**config.mk**
```make
export PLATFORM = ihp-sg13g2
export DESIGN_NAME = color_grid_manager
export DESIGN_NICKNAME = d
export VERILOG_FILES = /design/src/rtl/color_grid_pkg.sv /design/src/rtl/color_grid_scan.sv /design/src/rtl/color_grid_manager.sv
export SDC_FILE = /design/constraint.sdc
export NUM_CORES = 1
export LEC_CHECK = 0
export BUFFER_PORTS_ARGS = -buffer_cell sg13g2_buf_2
export CAP_MARGIN = 30
export CORE_MARGIN = 24
export CORE_UTILIZATION = 45
export CTS_CLUSTER_SIZE = 4
export DETAILED_ROUTE_END_ITERATION = 10
export GPL_TIMING_DRIVEN = 0
export HOLD_SLACK_MARGIN = 0.05
export PLACE_DENSITY = 0.77
export SYNTH_ARGS = -nofsm -noshare
export SYNTH_HDL_FRONTEND = slang
export SYNTH_SLANG_ARGS = --single-unit
```
**constraint.sdc**
```tcl
create_clock -name Clk -period 1.5 [get_ports Clk]
set_clock_uncertainty 0.2 [all_clocks]
set_input_delay 0.3 -clock Clk [delete_from_list [all_inputs] [get_ports Clk]]
set_output_delay 0.3 -clock Clk [all_outputs]
set_load 0.005 [all_outputs]
```
**src/rtl/color_grid_pkg.sv**
```systemverilog
// Shared types and constants for the colour grid manager: FSM state codes,
// error codes, the header opcode and a width helper.
package color_grid_pkg;

    typedef enum logic [1:0] {
        ST_IDLE     = 2'd0,
        ST_GET_DATA = 2'd1,
        ST_WRITE    = 2'd2
    } state_t;

    typedef enum logic [1:0] {
        ERR_NONE    = 2'd0,
        ERR_RANGE   = 2'd1,
        ERR_TIMEOUT = 2'd2,
        ERR_OPCODE  = 2'd3
    } err_t;

    // Header byte bits [7:6]; only the write command is understood.
    localparam logic [1:0] OP_WRITE = 2'b00;

    // Counter width that never collapses to zero bits for tiny ranges.
    function automatic int clog2_min1(input int n);
        return (n > 1) ? $clog2(n) : 1;
    endfunction

endpackage

```
**src/rtl/color_grid_scan.sv**
```systemverilog
// Raster position tracker: detects HSync/VSync rising edges, runs the x/y
// pixel counters (saturating at the active area) and keeps column/row region
// counters in step using per-segment counters, so no divider is needed.
module color_grid_scan
    import color_grid_pkg::*;
#(
    parameter int H_ACTIVE  = 640,
    parameter int V_ACTIVE  = 480,
    parameter int REGIONS_X = 2,
    parameter int REGIONS_Y = 2,
    parameter int COL_W     = 1,
    parameter int ROW_W     = 1
) (
    input  logic             clk,
    input  logic             rst,
    input  logic             hsync,
    input  logic             vsync,
    output logic [COL_W-1:0] col,
    output logic [ROW_W-1:0] row,
    output logic             vsync_rise
);

    localparam int SEG_W = H_ACTIVE / REGIONS_X;
    localparam int SEG_H = V_ACTIVE / REGIONS_Y;
    localparam int XW    = clog2_min1(H_ACTIVE);
    localparam int YW    = clog2_min1(V_ACTIVE);
    localparam int SXW   = clog2_min1(SEG_W);
    localparam int SYW   = clog2_min1(SEG_H);

    localparam logic [XW-1:0]  X_LAST  = XW'(H_ACTIVE - 1);
    localparam logic [YW-1:0]  Y_LAST  = YW'(V_ACTIVE - 1);
    localparam logic [SXW-1:0] SX_LAST = SXW'(SEG_W - 1);
    localparam logic [SYW-1:0] SY_LAST = SYW'(SEG_H - 1);

    logic           hsync_d, vsync_d;
    logic           hsync_rise;
    logic [XW-1:0]  x;
    logic [YW-1:0]  y;
    logic [SXW-1:0] seg_x;
    logic [SYW-1:0] seg_y;

    assign hsync_rise = hsync & ~hsync_d;
    assign vsync_rise = vsync & ~vsync_d;

    // Delayed sync copies for rising-edge detection.
    always_ff @(posedge clk) begin
        // NOTE: clocked state uses <= so every register samples pre-edge values;
        // a blocking = here would let later statements see this cycle's update.
        if (rst) begin
            hsync_d <= 1'b0;
            vsync_d <= 1'b0;
        end else begin
            hsync_d <= hsync;
            vsync_d <= vsync;
        end
    end

    // Horizontal position: clear on line start, otherwise advance until the last pixel.
    always_ff @(posedge clk) begin
        if (rst || hsync_rise) begin
            x     <= '0;
            seg_x <= '0;
            col   <= '0;
        end else if (x != X_LAST) begin
            x <= x + 1'b1;
            if (seg_x == SX_LAST) begin
                seg_x <= '0;
                col   <= col + 1'b1;
            end else begin
                seg_x <= seg_x + 1'b1;
            end
        end
    end

    // Vertical position: clear on frame start, advance one line per HSync edge.
    always_ff @(posedge clk) begin
        if (rst || vsync_rise) begin
            y     <= '0;
            seg_y <= '0;
            row   <= '0;
        end else if (hsync_rise && (y != Y_LAST)) begin
            y <= y + 1'b1;
            if (seg_y == SY_LAST) begin
                seg_y <= '0;
                row   <= row + 1'b1;
            end else begin
                seg_y <= seg_y + 1'b1;
            end
        end
    end

endmodule

```
**src/rtl/color_grid_manager.sv**
```systemverilog
// Colour grid manager: takes two-byte UART commands (header = region index,
// then colour) into a per-region colour table through a C_Valid/C_Rdy config
// port, and paints the VGA raster from that table by screen region.
// Optional feature macro: COLOR_GRID_DEBUG_EN -- when defined, VGA_Debugg=1
// replaces the pixel colour with the zero-extended region index.
module color_grid_manager
    import color_grid_pkg::*;
#(
    parameter int REGIONS_X   = 2,
    parameter int REGIONS_Y   = 2,
    parameter int COLOR_WIDTH = 8,
    parameter int H_ACTIVE    = 640,
    parameter int V_ACTIVE    = 480,
    parameter int TIMEOUT     = 1024,
    localparam int N_REGIONS  = REGIONS_X * REGIONS_Y,
    localparam int ADDR_W     = clog2_min1(N_REGIONS)
) (
    input  logic                   Clk,
    input  logic                   rst,
    input  logic                   Empty,
    input  logic [7:0]             RXD_Data,
    output logic                   Rd,
    output logic [ADDR_W-1:0]      C_Addr,
    output logic [COLOR_WIDTH-1:0] C_Data,
    output logic                   C_Valid,
    input  logic                   C_Rdy,
    input  logic                   Vertical_Split,
    input  logic                   Horizontal_Split,
    input  logic                   VGA_Debugg,
    input  logic                   HSync,
    input  logic                   VSync,
    output logic [1:0]             Config_Status,
    output logic [5:0]             Config_Notification,
    output logic                   Config_Notification_Valid,
    output logic [1:0]             Config_Error,
    output logic                   Error_Valid,
    output logic [7:0]             VGA_Notification,
    output logic                   VGA_Notification_Valid,
    output logic [COLOR_WIDTH-1:0] Data_VGA
);

    localparam int COL_W = clog2_min1(REGIONS_X);
    localparam int ROW_W = clog2_min1(REGIONS_Y);
    localparam int TMR_W = clog2_min1(TIMEOUT);
    localparam logic [TMR_W-1:0] TMR_LAST = TMR_W'(TIMEOUT - 1);

    state_t                 state, next_state;
    logic [5:0]             reg_idx;
    logic [COLOR_WIDTH-1:0] color_q;
    logic [TMR_W-1:0]       timer;
    logic [COLOR_WIDTH-1:0] color_table [N_REGIONS];

    logic                   rd_req, hdr_ok, data_take, wr_fire, err_fire;
    err_t                   err_code;
    logic [5:0]             hdr_idx;

    logic [COL_W-1:0]       col, col_eff;
    logic [ROW_W-1:0]       row, row_eff;
    logic [ADDR_W-1:0]      pix_idx;
    logic                   vsync_rise;

    assign hdr_idx       = RXD_Data[5:0];
    assign Rd            = rd_req & ~rst;
    assign C_Addr        = reg_idx[ADDR_W-1:0];
    assign C_Data        = color_q;
    assign Config_Status = state;

    // FSM state register.
    always_ff @(posedge Clk) begin
        if (rst) state <= ST_IDLE;
        else     state <= next_state;
    end

    // Next-state, byte pop, config handshake and error decode.
    always_comb begin
        // NOTE: every output of this block gets a default first, so no path
        // through the case leaves a signal unassigned and infers a latch.
        next_state = state;
        rd_req     = 1'b0;
        C_Valid    = 1'b0;
        hdr_ok     = 1'b0;
        data_take  = 1'b0;
        wr_fire    = 1'b0;
        err_fire   = 1'b0;
        err_code   = ERR_NONE;
        case (state)
            ST_IDLE: begin
                if (!Empty) begin
                    rd_req = 1'b1;
                    if (RXD_Data[7:6] != OP_WRITE) begin
                        err_fire = 1'b1;
                        err_code = ERR_OPCODE;
                    end else if (int'(hdr_idx) >= N_REGIONS) begin
                        err_fire = 1'b1;
                        err_code = ERR_RANGE;
                    end else begin
                        hdr_ok     = 1'b1;
                        next_state = ST_GET_DATA;
                    end
                end
            end
            ST_GET_DATA: begin
                if (!Empty) begin
                    rd_req     = 1'b1;
                    data_take  = 1'b1;
                    next_state = ST_WRITE;
                end else if (timer == TMR_LAST) begin
                    err_fire   = 1'b1;
                    err_code   = ERR_TIMEOUT;
                    next_state = ST_IDLE;
                end
            end
            ST_WRITE: begin
                C_Valid = 1'b1;
                if (C_Rdy) begin
                    wr_fire    = 1'b1;
                    next_state = ST_IDLE;
                end
            end
            default: next_state = ST_IDLE;
        endcase
    end

    // Command registers, inter-byte timer and status pulses.
    always_ff @(posedge Clk) begin
        if (rst) begin
            reg_idx                   <= '0;
            color_q                   <= '0;
            timer                     <= '0;
            Config_Error              <= '0;
            Error_Valid               <= 1'b0;
            Config_Notification       <= '0;
            Config_Notification_Valid <= 1'b0;
        end else begin
            Error_Valid               <= err_fire;
            Config_Notification_Valid <= wr_fire;
            if (err_fire) Config_Error <= err_code;
            if (wr_fire)  Config_Notification <= reg_idx;
            if (hdr_ok) begin
                reg_idx <= hdr_idx;
                timer   <= '0;
            end else if (state == ST_GET_DATA) begin
                timer <= timer + 1'b1;
            end
            if (data_take) color_q <= COLOR_WIDTH'(RXD_Data);
        end
    end

    // Colour table, written on the config handshake cycle.
    always_ff @(posedge Clk) begin
        if (rst) begin
            // NOTE: the table is cleared by reset because a black screen after
            // reset is required behaviour; this keeps it out of RAM macros.
            for (int i = 0; i < N_REGIONS; i++) color_table[i] <= '0;
        end else if (wr_fire) begin
            color_table[reg_idx[ADDR_W-1:0]] <= color_q;
        end
    end

    color_grid_scan #(
        .H_ACTIVE  (H_ACTIVE),
        .V_ACTIVE  (V_ACTIVE),
        .REGIONS_X (REGIONS_X),
        .REGIONS_Y (REGIONS_Y),
        .COL_W     (COL_W),
        .ROW_W     (ROW_W)
    ) u_scan (
        .clk        (Clk),
        .rst        (rst),
        .hsync      (HSync),
        .vsync      (VSync),
        .col        (col),
        .row        (row),
        .vsync_rise (vsync_rise)
    );

    // Region index of the current pixel, with disabled splits collapsing to 0.
    always_comb begin
        col_eff = Vertical_Split   ? col : '0;
        row_eff = Horizontal_Split ? row : '0;
        pix_idx = ADDR_W'(int'(row_eff) * REGIONS_X + int'(col_eff));
    end

    // Registered pixel colour; a same-cycle table write shows up one cycle later.
    always_ff @(posedge Clk) begin
        if (rst) begin
            Data_VGA <= '0;
        end else begin
`ifdef COLOR_GRID_DEBUG_EN
            if (VGA_Debugg) Data_VGA <= COLOR_WIDTH'(pix_idx);
            else            Data_VGA <= color_table[pix_idx];
`else
            Data_VGA <= color_table[pix_idx];
`endif
        end
    end

`ifndef COLOR_GRID_DEBUG_EN
    logic unused_debug;
    assign unused_debug = VGA_Debugg;
`endif

    // Frame counter, bumped on every VSync rising edge.
    always_ff @(posedge Clk) begin
        if (rst) begin
            VGA_Notification       <= '0;
            VGA_Notification_Valid <= 1'b0;
        end else begin
            VGA_Notification_Valid <= vsync_rise;
            if (vsync_rise) VGA_Notification <= VGA_Notification + 1'b1;
        end
    end

endmodule

```
==> summary.txt, run 1 <==
Logic synthesis
  • Top-count cell post-synth: dfrbpq_1
  • Yosys cell types: 34
  • FF+latch count, synth: 125
  • Post-synthesis cell count: 594
  • Area contributors post-synth: dfrbpq_1 57%, nand2_1 5.8%, a21oi_1 4.2%, nor2_1 4.1%, nand2b_1 3.0%
  • Sequential-to-total area share from yosys stat: 0.5734
  • Ys flop type: dfrbpq_1
  • Yosys synthesis warning count: 1
  • Avg Inst Size Synth: 17.98 µm²
  • Synth top area share: 0.5734
  • Yosys top cell by area: dfrbpq_1
  • Mapped Area: 10680 µm²
  • Commonest cells post-synth: 125 x dfrbpq_1, 86 x nand2_1, 61 x nor2_1

Die
  • # rows: 40
  • Die W: 202.1 µm
  • Core Area: 23220 µm²
  • Full die area: 40830 µm²
  • N_taps: 0
  • Die height: 202.1 µm
  • I/O pins: 58
  • Starting Density: 0.4598

GRT
  • GRT Resource Usage Total: 0.06444
  • Grt Metal4 use: 0
  • GRT busiest layer: Metal2
  • Initial antenna violation count: 0
  • First-pass GRT wire length: 30980 µm
  • Total grt overflow: 0
  • Metal3 Track Usage GR: 0.09713
  • Metal2 Use GR: 0.1683
  • Vias in the first global route: 4746
  • Largest net degree at the start of global routing: 17

Worst setup path
  • Worst-path fanout max: 8
  • Critical Path Sink Type: register
  • Slowest cell on crit path: and4_2
  • Critical path arrival: 1460 ps
  • CP Cell Sequence: and4_1 > and4_2 > buf_2 > buf_4 > nor2b_2 > nand2b_1 > a21oi_1
  • Critical path required time: 1540 ps
  • WS Path Type: reg -> reg
  • Slowest stage delay, CP: 230 ps
  • Setup crit start kind: register

Routing
  • Routed Antenna Nets: 0
  • Initial DRT Pass Iterations: 4
  • DR WL/cell: 22.19 µm
  • Vias/cell: 5.238
  • Drt total wl: 19460 µm
  • Total number of vias: 4594
  • DRT iter0 DRCs: 159
  • DRC viols: 0

Job
  • Max-Cap Viols: 0

Finish
  • N_diodes: 0
  • Final core occ: 0.6130
  • Area occupied by multi-input gates: 4155 µm²
  • Design Area, Final: 14240 µm²
  • Sequential cell area: 6127 µm²
  • Area grow syn2layout: 33.30%
  • Filler Cell Count: 1176
  • Nets: 893
  • Proportion of layout cells with a drive suffix above 1: 0.1653

Place
  • GP Congestion: 0.5113
  • Port buffer count: 55
  • Placed cell area: 12240 µm²
  • Detail Placement HPWL: 13930 µm

Power
  • Max VDD drop: 18.55 mV
  • Psw: 1.373 mW
  • Int Power: 7.792 mW
  • P per Cell Area: 643.9 nW/µm²
  • Flop pwr share: 0.498
  • Leakage: 656.0 nW
  • Comb pwr share: 0.022
  • Pwr Total: 9.166 mW
  • Switch share: 0.1498
  • Part of the power in the clock network: 0.480

STA
  • Max-slew violation count: 0
  • Slew @ Worst Pin: 412.7 ps
  • Final worst path period share: 0.9490
  • RSZ-0062 raised after global routing: no
  • Max-fanout violation count: 1
  • Final min period: 1423 ps
  • Fmax: 702.5 MHz
  • Setup violations, final: 0
  • Slew margin rel.: 0.8354
  • Final Hold Violating Endpoints: 0

Clock network
  • Sink Count: 125
  • Worst-case clock buffer depth: 3
  • CTS buffer count: 49
  • Root buf cell: buf_8
  • Clock-pin slew on the worst setup and hold paths: 20 ps
  • H-tree Lvls: 5
  • CTS tree: built
  • Worst-Skew Late Latency: 360 ps

Worst hold path
  • Worst Hold Class: in -> reg

Outcome
  • Status: complete, but fails checks
  • Failing checks: max-fanout violations
-- final timing paths --
check               from             endpoint  slack, ps  cells after the start
max          u_scan.x[2]          u_scan.x[7]         80                      7
min                VSync  VGA_Notification[0]         50                      4
max reg2reg  u_scan.x[2]          u_scan.x[7]         80                      7
min reg2reg   reg_idx[5]           reg_idx[5]         70                      1
-- metal layers --
layer | routed length [µm] | part of all wire
Metal3 | 7836 | 0.40
Metal2 | 11390 | 0.59
Metal5 | 0 | 0
Metal4 | 232 | 0.012
-- area by class of cell --
class                   count  area share
multi-input cells         416      0.2919
clock inverters             3    0.001147
plain buffers              33     0.01950
tie cells                 125     0.06373
flip-flops and latches    125      0.4304
repair buffers            111     0.08195
clock buffers              49      0.1057
inverters                  15    0.005735
-- worst max-delay path, delay by kind of cell (launching register included) --
family / cells / cell delay (ps)
compound gates: 1 / 70
buf+inv: 2 / 220
flops: 1 / 200
simple gates: 4 / 620
-- flip-flops by register name, indices dropped and copies added (netlist names), 2 cells and up --
| name | flops |
|---|---|
| color_table | 32 |
| C_Data | 8 |
| u_scan.x | 10 |
| Config_Status | 2 |
| u_scan.y | 9 |
| timer | 10 |
| Config_Notification | 6 |
| Config_Error | 2 |
| VGA_Notification | 8 |
| u_scan.seg_y | 8 |
| u_scan.seg_x | 9 |
| Data_VGA | 8 |
| reg_idx | 6 |
-- kinds of logic after synthesis --
family                 synth area share
AND/OR/NAND/NOR                  0.2282
flip-flops                       0.5734
AO/OA/AOI/OAI                   0.07118
buffers and inverters           0.03993
XOR/XNOR                        0.05301
multiplexers                    0.03364
other                         0.0006796
-- power groups by stage --
stage / clock network [mW] / logic [mW] / registers, mW
after CTS: 4.45 / 0.194 / 4.56
after detailed placement: 0 / 0.171 / 4.60
final: 4.40 / 0.205 / 4.56
after global placement: 0 / 0.156 / 4.60
after global routing: 4.62 / 0.232 / 4.57
after floorplan: 0 / 0.107 / 4.60
-- layout by cell type (no fill, tap or decap), types with 5 or more instances in the layout --
master	instances
tiehi	125
dfrbpq_1	123
nand2_1	81
buf_2	64
nor2_1	61
buf_1	55
a21oi_1	48
buf_8	38
nand2b_1	35
o21ai_1	28
nand3_1	26
xor2_1	20
xnor2_1	19
inv_1	18
nor2b_1	18
buf_16	17
nor3_1	14
dlygate4sd3_1	14
and2_1	9
nand4_1	9
nand2_2	8
mux4_1	8
buf_4	5
-- stage by stage --
step / hold WS [ps] / instances / setup TNS, ps / worst slack, ps
global route: 65.22 / 877 / 0 / 4.312
CTS: 56.02 / 870 / 0 / 0.3568
detailed placement: 67.64 / 795 / -17110 / -473.9
floorplan: 54.53 / 718 / 0 / 129.9
global placement: 63.87 / 773 / -859.0 / -61.49
finish: 50.01 / 877 / 0 / 76.56
-- what timing repair did --
| item | 4_1_cts | 5_1_grt |
|---|---|---|
| endpoints found under the setup margin | 38 | 61 |
| gates resized for setup | 19 | 19 |
| hold endpoints to repair | 15 | 1 |
| setup buffers | 10 | 10 |
| hold buffers | 13 | 1 |
| pin swaps | 5 | 7 |
Note: power is estimated with default switching activity, not from simulation.
==> run 2, diff against run 1 <==
Settings changed: ABC_AREA set to 1.
==> run 2 against run 1 <==
The run still ends with max-fanout violations unresolved. Non-clock buffer count shrank 11. Final cell count grew 5.0%. Critical endpoint is now color_table[1][1]. Global-route usage grew 0.24 points.
==> summary.txt, run 2 <==
Outcome
  • Status: complete, but fails checks (unchanged)
  • Failing checks: max-fanout violations (unchanged)

GRT
  • Vias in the first global route: 4798 (was 4746)
  • Total grt overflow: 0 (unchanged)
  • GRT Resource Usage Total: 0.06685 (was 0.06444)
  • Largest net degree at the start of global routing: 17 (unchanged)
  • First-pass GRT wire length: 30650 µm (was 30980 µm)
  • Initial antenna violation count: 0 (unchanged)

Power
  • P per Cell Area: 651.4 nW/µm² (was 643.9 nW/µm²)
  • Part of the power in the clock network: 0.476 (was 0.480)
  • Int Power: 7.837 mW (was 7.792 mW)
  • Comb pwr share: 0.027 (was 0.022)
  • Switch share: 0.1522 (was 0.1498)
  • Leakage: 609.5 nW (was 656.0 nW)
  • Psw: 1.406 mW (was 1.373 mW)
  • Flop pwr share: 0.497 (was 0.498)
  • Max VDD drop: 8.342 mV (was 18.55 mV)

Place
  • GP Congestion: 0.4857 (was 0.5113)
  • Port buffer count: 55 (unchanged)
  • Detail Placement HPWL: 14260 µm (was 13930 µm)

Logic synthesis
  • Yosys cell types: 27 (was 34)
  • Synth top area share: 0.5879 (was 0.5734)
  • Yosys synthesis warning count: 1 (unchanged)
  • Ys flop type: dfrbpq_1 (unchanged)
  • Avg Inst Size Synth: 16.46 µm² (was 17.98 µm²)
  • Sequential-to-total area share from yosys stat: 0.5879 (was 0.5734)
  • Yosys top cell by area: dfrbpq_1 (unchanged)
  • Post-synthesis cell count: 633 (was 594)
  • Mapped Area: 10420 µm² (was 10680 µm²)
  • Area contributors post-synth: dfrbpq_1 59%, a21oi_1 5.6%, o21ai_1 5.5%, nand2_1 5.2%, nor2_1 4.3% (was dfrbpq_1 57%, nand2_1 5.8%, a21oi_1 4.2%, nor2_1 4.1%, nand2b_1 3.0%)
  • Top-count cell post-synth: dfrbpq_1 (unchanged)
  • FF+latch count, synth: 125 (unchanged)
  • Commonest cells post-synth: 125 x dfrbpq_1, 74 x nand2_1, 72 x inv_1 (was 125 x dfrbpq_1, 86 x nand2_1, 61 x nor2_1)

STA
  • Slew margin rel.: 0.8674 (was 0.8354)
  • Setup TNS: 0 ps (unchanged)
  • Max-slew violation count: 0 (unchanged)
  • Fmax: 670.9 MHz (was 702.5 MHz)
  • RSZ-0062 raised after global routing: yes (was no)
  • Setup violations, final: 0 (unchanged)
  • Final Hold Violating Endpoints: 0 (unchanged)
  • Max-fanout violation count: 1 (unchanged)
  • Final worst path period share: 0.9936 (was 0.9490)
  • Slew @ Worst Pin: 332.6 ps (was 412.7 ps)
  • Final min period: 1490 ps (was 1423 ps)

Routing
  • DR WL/cell: 21.55 µm (was 22.19 µm)
  • DRC viols: 0 (unchanged)
  • Drt total wl: 19840 µm (was 19460 µm)
  • Initial DRT Pass Iterations: 4 (unchanged)
  • Total number of vias: 4789 (was 4594)
  • Routed Antenna Nets: 0 (unchanged)
  • DRT iter0 DRCs: 210 (was 159)
  • Vias/cell: 5.200 (was 5.238)

Worst setup path
  • Slowest stage delay, CP: 190 ps (was 230 ps)
  • Critical path arrival: 1520 ps (was 1460 ps)
  • FF-to-FF setup slack: 10 ps (was 80 ps)
  • Critical path required time: 1530 ps (was 1540 ps)
  • Worst-case reg-to-reg path depth: 11 (was 7)
  • CP Cell Sequence: nor2b_2 > nand2_2 > buf_8 > nor2_2 > buf_8 > buf_16 > inv_8 > nor3_2 > nor2_2 > nand2_2 > o21ai_1 (was and4_1 > and4_2 > buf_2 > buf_4 > nor2b_2 > nand2b_1 > a21oi_1)
  • R2r startpoint: Config_Status[1] (was u_scan.x[2])
  • R2r endpoint: color_table[1][1] (was u_scan.x[7])
  • Critical Path Sink Type: register (unchanged)
  • WS Path Type: reg -> reg (unchanged)
  • Slowest cell on crit path: dfrbpq_2 (was and4_2)
  • Setup crit start kind: register (unchanged)
  • Worst-path fanout max: 8 (unchanged)

Die
  • I/O pins: 58 (unchanged)
  • Die W: 200.1 µm (was 202.1 µm)
  • Starting Density: 0.4658 (was 0.4598)
  • Die height: 200.1 µm (was 202.1 µm)
  • N_taps: 0 (unchanged)
  • Core Area: 22360 µm² (was 23220 µm²)
  • # rows: 39 (was 40)
  • Full die area: 40060 µm² (was 40830 µm²)

Clock network
  • Root buf cell: buf_8 (unchanged)
  • Worst-case clock buffer depth: 3 (unchanged)
  • Sink Count: 125 (unchanged)
  • Worst-Skew Late Latency: 370 ps (was 360 ps)
  • H-tree Lvls: 5 (unchanged)
  • CTS buffer count: 49 (unchanged)
  • CTS tree: built (unchanged)
  • Clock-pin slew on the worst setup and hold paths: 20 ps (about the same)

Finish
  • N_diodes: 0 (unchanged)
  • Largest regs: color_table (32), timer (10), u_scan.x (10) (unchanged)
  • Final core occ: 0.6346 (was 0.6130)
  • Proportion of layout cells with a drive suffix above 1: 0.1857 (was 0.1653)
  • Nets: 937 (was 893)
  • Max FFs per register: 32 (unchanged)
  • Area grow syn2layout: 36.23% (was 33.30%)
  • Top reg by flops: color_table (unchanged)
  • Most frequent cells in the layout: 125 x tiehi, 124 x dfrbpq_1, 73 x inv_1 (was 125 x tiehi, 123 x dfrbpq_1, 81 x nand2_1)
  • Most common cell after layout, fill and taps aside: tiehi (unchanged)

Job
  • Max-Cap Viols: 0 (unchanged)

Worst hold path
  • Hold path startpoint: rst (was VSync)
  • Worst Hold Class: in -> reg (unchanged)
  • Min-Delay Endpoint: timer[6] (was VGA_Notification[0])
  • Worst hold path cell count: 4 (unchanged)
==> run 2: changes by cell type in the layout (fill, tap and decap cells not counted), moves of 9 or more <==
cell,delta
a21oi_1,+16
buf_1,-23
inv_1,+55
nand2_1,-15
nand2b_1,-13
nand3_1,+9
nor3_1,+16
o21ai_1,+35
xor2_1,-19
==> run 2: repair_timing <==
item / 4_1_cts / 5_1_grt
endpoints found under the setup margin: 35 / 65
hold endpoints to repair: 27 / 0
hold buffers: 20 / 0
gates resized for setup: 21 / 26
pin swaps: 4 / 8
setup buffers: 5 / 15
==> run 2: critical path: cells and delay by family, from the launching register on <==
kind | cells | cell delay [ps]
AO/OA/AOI/OAI | 1 | 60
AND/OR/NAND/NOR | 6 | 640
flip-flops | 1 | 190
buffers and inverters | 4 | 280
==> run 2: layer usage <==
layer	share of wire	wire [µm]	vias to the layer above	track usage
Metal1	-	-	2622	-
Metal2	0.57	11230	2067	0.1702
Metal3	0.40	7951	100	0.1012
Metal4	0.033	661	0	0.004237
Metal5	0	0	-	0
==> run 2: per-stage QoR <==
step | setup WS, ps | area (µm²) | power, mW | instances | hold WS (ps)
floorplan | 180.2 | 11320 | 4.749 | 757 | 54.03
global placement | -181.8 | 11820 | 4.817 | 812 | 67.96
detailed placement | -381.9 | 11940 | 4.829 | 829 | 68.42
CTS | 8.159 | 13920 | 9.264 | 906 | 52.42
global route | -62.72 | 14190 | 9.496 | 921 | 68.74
finish | 9.552 | 14190 | 9.244 | 921 | 61.13
==> run 2: worst max path at each step <==
stage | startpoint | endpoint
6_report | Config_Status[1] | color_table[1][1]
5_1_grt | Config_Status[1] | color_table[1][6]
4_1_cts | Config_Status[1] | color_table[1][6]
3_5_place_dp | Config_Status[1] | color_table[3][6]
3_3_place_gp | rst | Rd
2_1_floorplan | Config_Status[1] | color_table[3][6]
==> run 2: kinds of logic (layout without fill, tap and decap cells) <==
group                     count (synthesis)  after routing  synth area share
xor gates and xnor gates                 12             12           0.01672
buffers and inverters                    99            263           0.06462
and+or+nand+nor                         269            269            0.2195
DFF                                     125            125            0.5879
AOI/OAI and AO/OA                       127            127            0.1106
other                                     1            125         0.0006967
==> run 2: power groups by stage <==
stage	registers [mW]	clock network [mW]	logic, mW
final	4.59	4.40	0.253
after global routing	4.59	4.62	0.286
after global placement	4.62	0	0.194
after CTS	4.59	4.44	0.238
after floorplan	4.62	0	0.128
after detailed placement	4.62	0	0.204
==> run 2: area by class of cell <==
class                           count  area (µm²)
Fill cell                        1101        8170
Sequential cell                   125        6125
Multi-Input combinational cell    408        3667
Clock buffer                       49        1504
Timing Repair Buffer              112        1268
Tie cell                          125       907.2
Inverter                           78       457.2
Buffer                             21       244.9
Clock inverter                      3       16.33
==> run 3, diff against run 2 <==
Settings changed: CORE_UTILIZATION 45 to 35, PLACE_DENSITY 0.77 to 0.65, SLEW_MARGIN set to 10.
==> run 3 against run 2 <==
The flow still finishes with violations (max-fanout violations). Final area hardly changed. Setup slack better by 51 ps. Core utilization down 14 points. Maximum frequency up 3.6%. Total power up 0.37%. Hold slack better by 0.82 ps. Sequential share of layout area is essentially flat. Wire length up 2.4%. First-iteration DRC count shrank 8.6%. Critical path type is now in -> out. Largest cell class unchanged. Largest power group unchanged.
==> summary.txt, run 3 (synthesis results as in run 2) <==
Outcome
  • Status: complete, but fails checks (unchanged)
  • Failing checks: max-fanout violations (unchanged)

Clock network
  • CTS buffer count: 49 (unchanged)
  • Clock-pin slew on the worst setup and hold paths: 20 ps (about the same)
  • H-tree Lvls: 5 (unchanged)
  • CTS tree: built (unchanged)
  • Sink Count: 125 (unchanged)
  • Worst-Skew Late Latency: 370 ps (about the same)
  • Worst-case clock buffer depth: 3 (unchanged)
  • Root buf cell: buf_8 (unchanged)

Finish
  • Largest regs: color_table (32), timer (10), u_scan.x (10) (unchanged)
  • Filler Cell Count: 1659 (was 1101)
  • Area grow syn2layout: 36.16% (was 36.23%)
  • Sequential cell area: 6125 µm² (unchanged)
  • Most common cell after layout, fill and taps aside: tiehi (unchanged)
  • Most frequent cells in the layout: 125 x tiehi, 124 x dfrbpq_1, 73 x inv_1 (unchanged)
  • N_diodes: 0 (unchanged)
  • Nets: 935 (was 937)
  • Proportion of layout cells with a drive suffix above 1: 0.1785 (was 0.1857)
  • Top reg by flops: color_table (unchanged)
  • Final core occ: 0.4949 (was 0.6346)
  • Max FFs per register: 32 (unchanged)
  • Area occupied by multi-input gates: 3652 µm² (was 3667 µm²)

Worst setup path
  • Worst-path fanout max: 8 (unchanged)
  • Setup crit start kind: primary input (was register)
  • R2r startpoint: Config_Status[1] (unchanged)
  • Worst-case reg-to-reg path depth: 11 (unchanged)
  • Critical path required time: 1000 ps (was 1530 ps)
  • FF-to-FF setup slack: 70 ps (was 10 ps)
  • WS Path Type: in -> out (was reg -> reg)
  • R2r endpoint: color_table[3][6] (was color_table[1][1])
  • Critical Path Sink Type: output port (was register)
  • Critical path arrival: 940 ps (was 1520 ps)

Power
  • P per Cell Area: 654.2 nW/µm² (was 651.4 nW/µm²)
  • Int Power: 7.846 mW (was 7.837 mW)
  • Flop pwr share: 0.495 (was 0.497)
  • Switch share: 0.1542 (was 0.1522)
  • Leakage: 991.9 nW (was 609.5 nW)
  • Part of the power in the clock network: 0.477 (was 0.476)
  • Comb pwr share: 0.028 (was 0.027)
  • Pwr Total: 9.278 mW (was 9.244 mW)
  • Psw: 1.431 mW (was 1.406 mW)
  • Max VDD drop: 8.875 mV (was 8.342 mV)

Die
  • Full die area: 48630 µm² (was 40060 µm²)
  • Core Area: 28660 µm² (was 22360 µm²)
  • I/O pins: 58 (unchanged)
  • N_taps: 0 (unchanged)
  • Die height: 220.5 µm (was 200.1 µm)
  • Starting Density: 0.3634 (was 0.4658)
  • Die W: 220.5 µm (was 200.1 µm)
  • # rows: 44 (was 39)

STA
  • Fmax: 694.9 MHz (was 670.9 MHz)
  • Setup TNS: 0 ps (unchanged)
  • Final min period: 1439 ps (was 1490 ps)
  • Max-slew violation count: 0 (unchanged)
  • RSZ-0062 raised after global routing: yes (unchanged)
  • Final worst path period share: 0.9594 (was 0.9936)
  • Slew margin rel.: 0.8862 (was 0.8674)
  • Slew @ Worst Pin: 285.3 ps (was 332.6 ps)
  • Max-fanout violation count: 1 (unchanged)
  • Setup violations, final: 0 (unchanged)
  • Final Hold Violating Endpoints: 0 (unchanged)
  • Final setup margin: 60.89 ps (was 9.552 ps)

Place
  • Setup slack at placement: -384.2 ps (was -381.9 ps)
  • Port buffer count: 55 (unchanged)
  • Detail Placement HPWL: 14910 µm (was 14260 µm)
  • GP Congestion: 0.4951 (was 0.4857)

Routing
  • Vias/cell: 5.132 (was 5.200)
  • Drt total wl: 20310 µm (was 19840 µm)
  • DR WL/cell: 22.10 µm (was 21.55 µm)
  • Total number of vias: 4716 (was 4789)
  • DRT iter0 DRCs: 192 (was 210)
  • Initial DRT Pass Iterations: 4 (unchanged)
  • Routed Antenna Nets: 0 (unchanged)
  • DRC viols: 0 (unchanged)

Worst hold path
  • Hold path startpoint: Empty (was rst)
  • Worst hold path cell count: 4 (unchanged)
  • Worst Hold Class: in -> reg (unchanged)
  • Min-Delay Endpoint: Config_Error[0] (was timer[6])

GRT
  • Metal2 Use GR: 0.1505 (was 0.1702)
  • Largest net degree at the start of global routing: 17 (unchanged)
  • Metal3 Track Usage GR: 0.08801 (was 0.1012)
  • GRT busiest layer: Metal2 (unchanged)
  • Total grt overflow: 0 (unchanged)
  • Initial antenna violation count: 0 (unchanged)
  • GRT Resource Usage Total: 0.05795 (was 0.06685)
  • First-pass GRT wire length: 31980 µm (was 30650 µm)
  • Grt Metal4 use: 0 (was 0.004237)
  • Vias in the first global route: 4949 (was 4798)

Job
  • Max-Cap Viols: 0 (unchanged)
## run 3: power by group through the flow
stage	sequential, mW	combinational [mW]	clock (mW)
2_1_floorplan	4.62	0.128	0
3_3_place_gp	4.62	0.196	0
3_5_place_dp	4.62	0.207	0
4_1_cts	4.59	0.243	4.46
5_1_grt	4.60	0.297	4.64
6_report	4.59	0.262	4.42
## run 3: worst max-delay path by stage
stage	end	slack, ps	startpoint
after floorplan	color_table[3][6]	180	Config_Status[1]
after global placement	Rd	-190	rst
after detailed placement	Rd	-380	rst
after CTS	color_table[3][6]	20	Config_Status[1]
after global routing	color_table[3][7]	-30	Config_Status[1]
final	Rd	60	rst
## run 3: metrics by stage
step | hold slack, ps | cell area (µm²) | cells
after floorplan | 54.03 | 11320 | 757
after global placement | 65.35 | 11820 | 812
after detailed placement | 67.20 | 11940 | 829
after CTS | 50.08 | 13930 | 908
after global routing | 58.54 | 14180 | 919
final | 61.95 | 14180 | 919
## run 3: final cells by class
cell class	instances	share of cell area
Sequential cell	125	0.4319
Multi-Input combinational cell	408	0.2575
Inverter	78	0.03147
Timing Repair Buffer	110	0.09032
Buffer	21	0.01765
Tie cell	125	0.06396
Clock inverter	3	0.001151
Clock buffer	49	0.1061
## run 3: repair_timing
action                                  CTS  global route
pin swaps                                 4             9
endpoints found under the setup margin   40            48
resized for setup                        22            19
setup buffers                             8            11
endpoints found under the hold margin    26             0
hold buffers                             20             0
## run 3: critical path, stage by stage
cell    delay [ps]
buf_4           90
buf_2           80
buf_4          100
buf_4          100
buf_8           90
nor3_2          80
buf_2          100
## run 3: routing by layer
| layer | vias to the layer above | wire [µm] | share of wire |
|---|---|---|---|
| Metal1 | 2618 | - | - |
| Metal2 | 2037 | 11690 | 0.58 |
| Metal3 | 61 | 8319 | 0.41 |
| Metal4 | 0 | 307 | 0.015 |
| Metal5 | - | 0 | 0 |
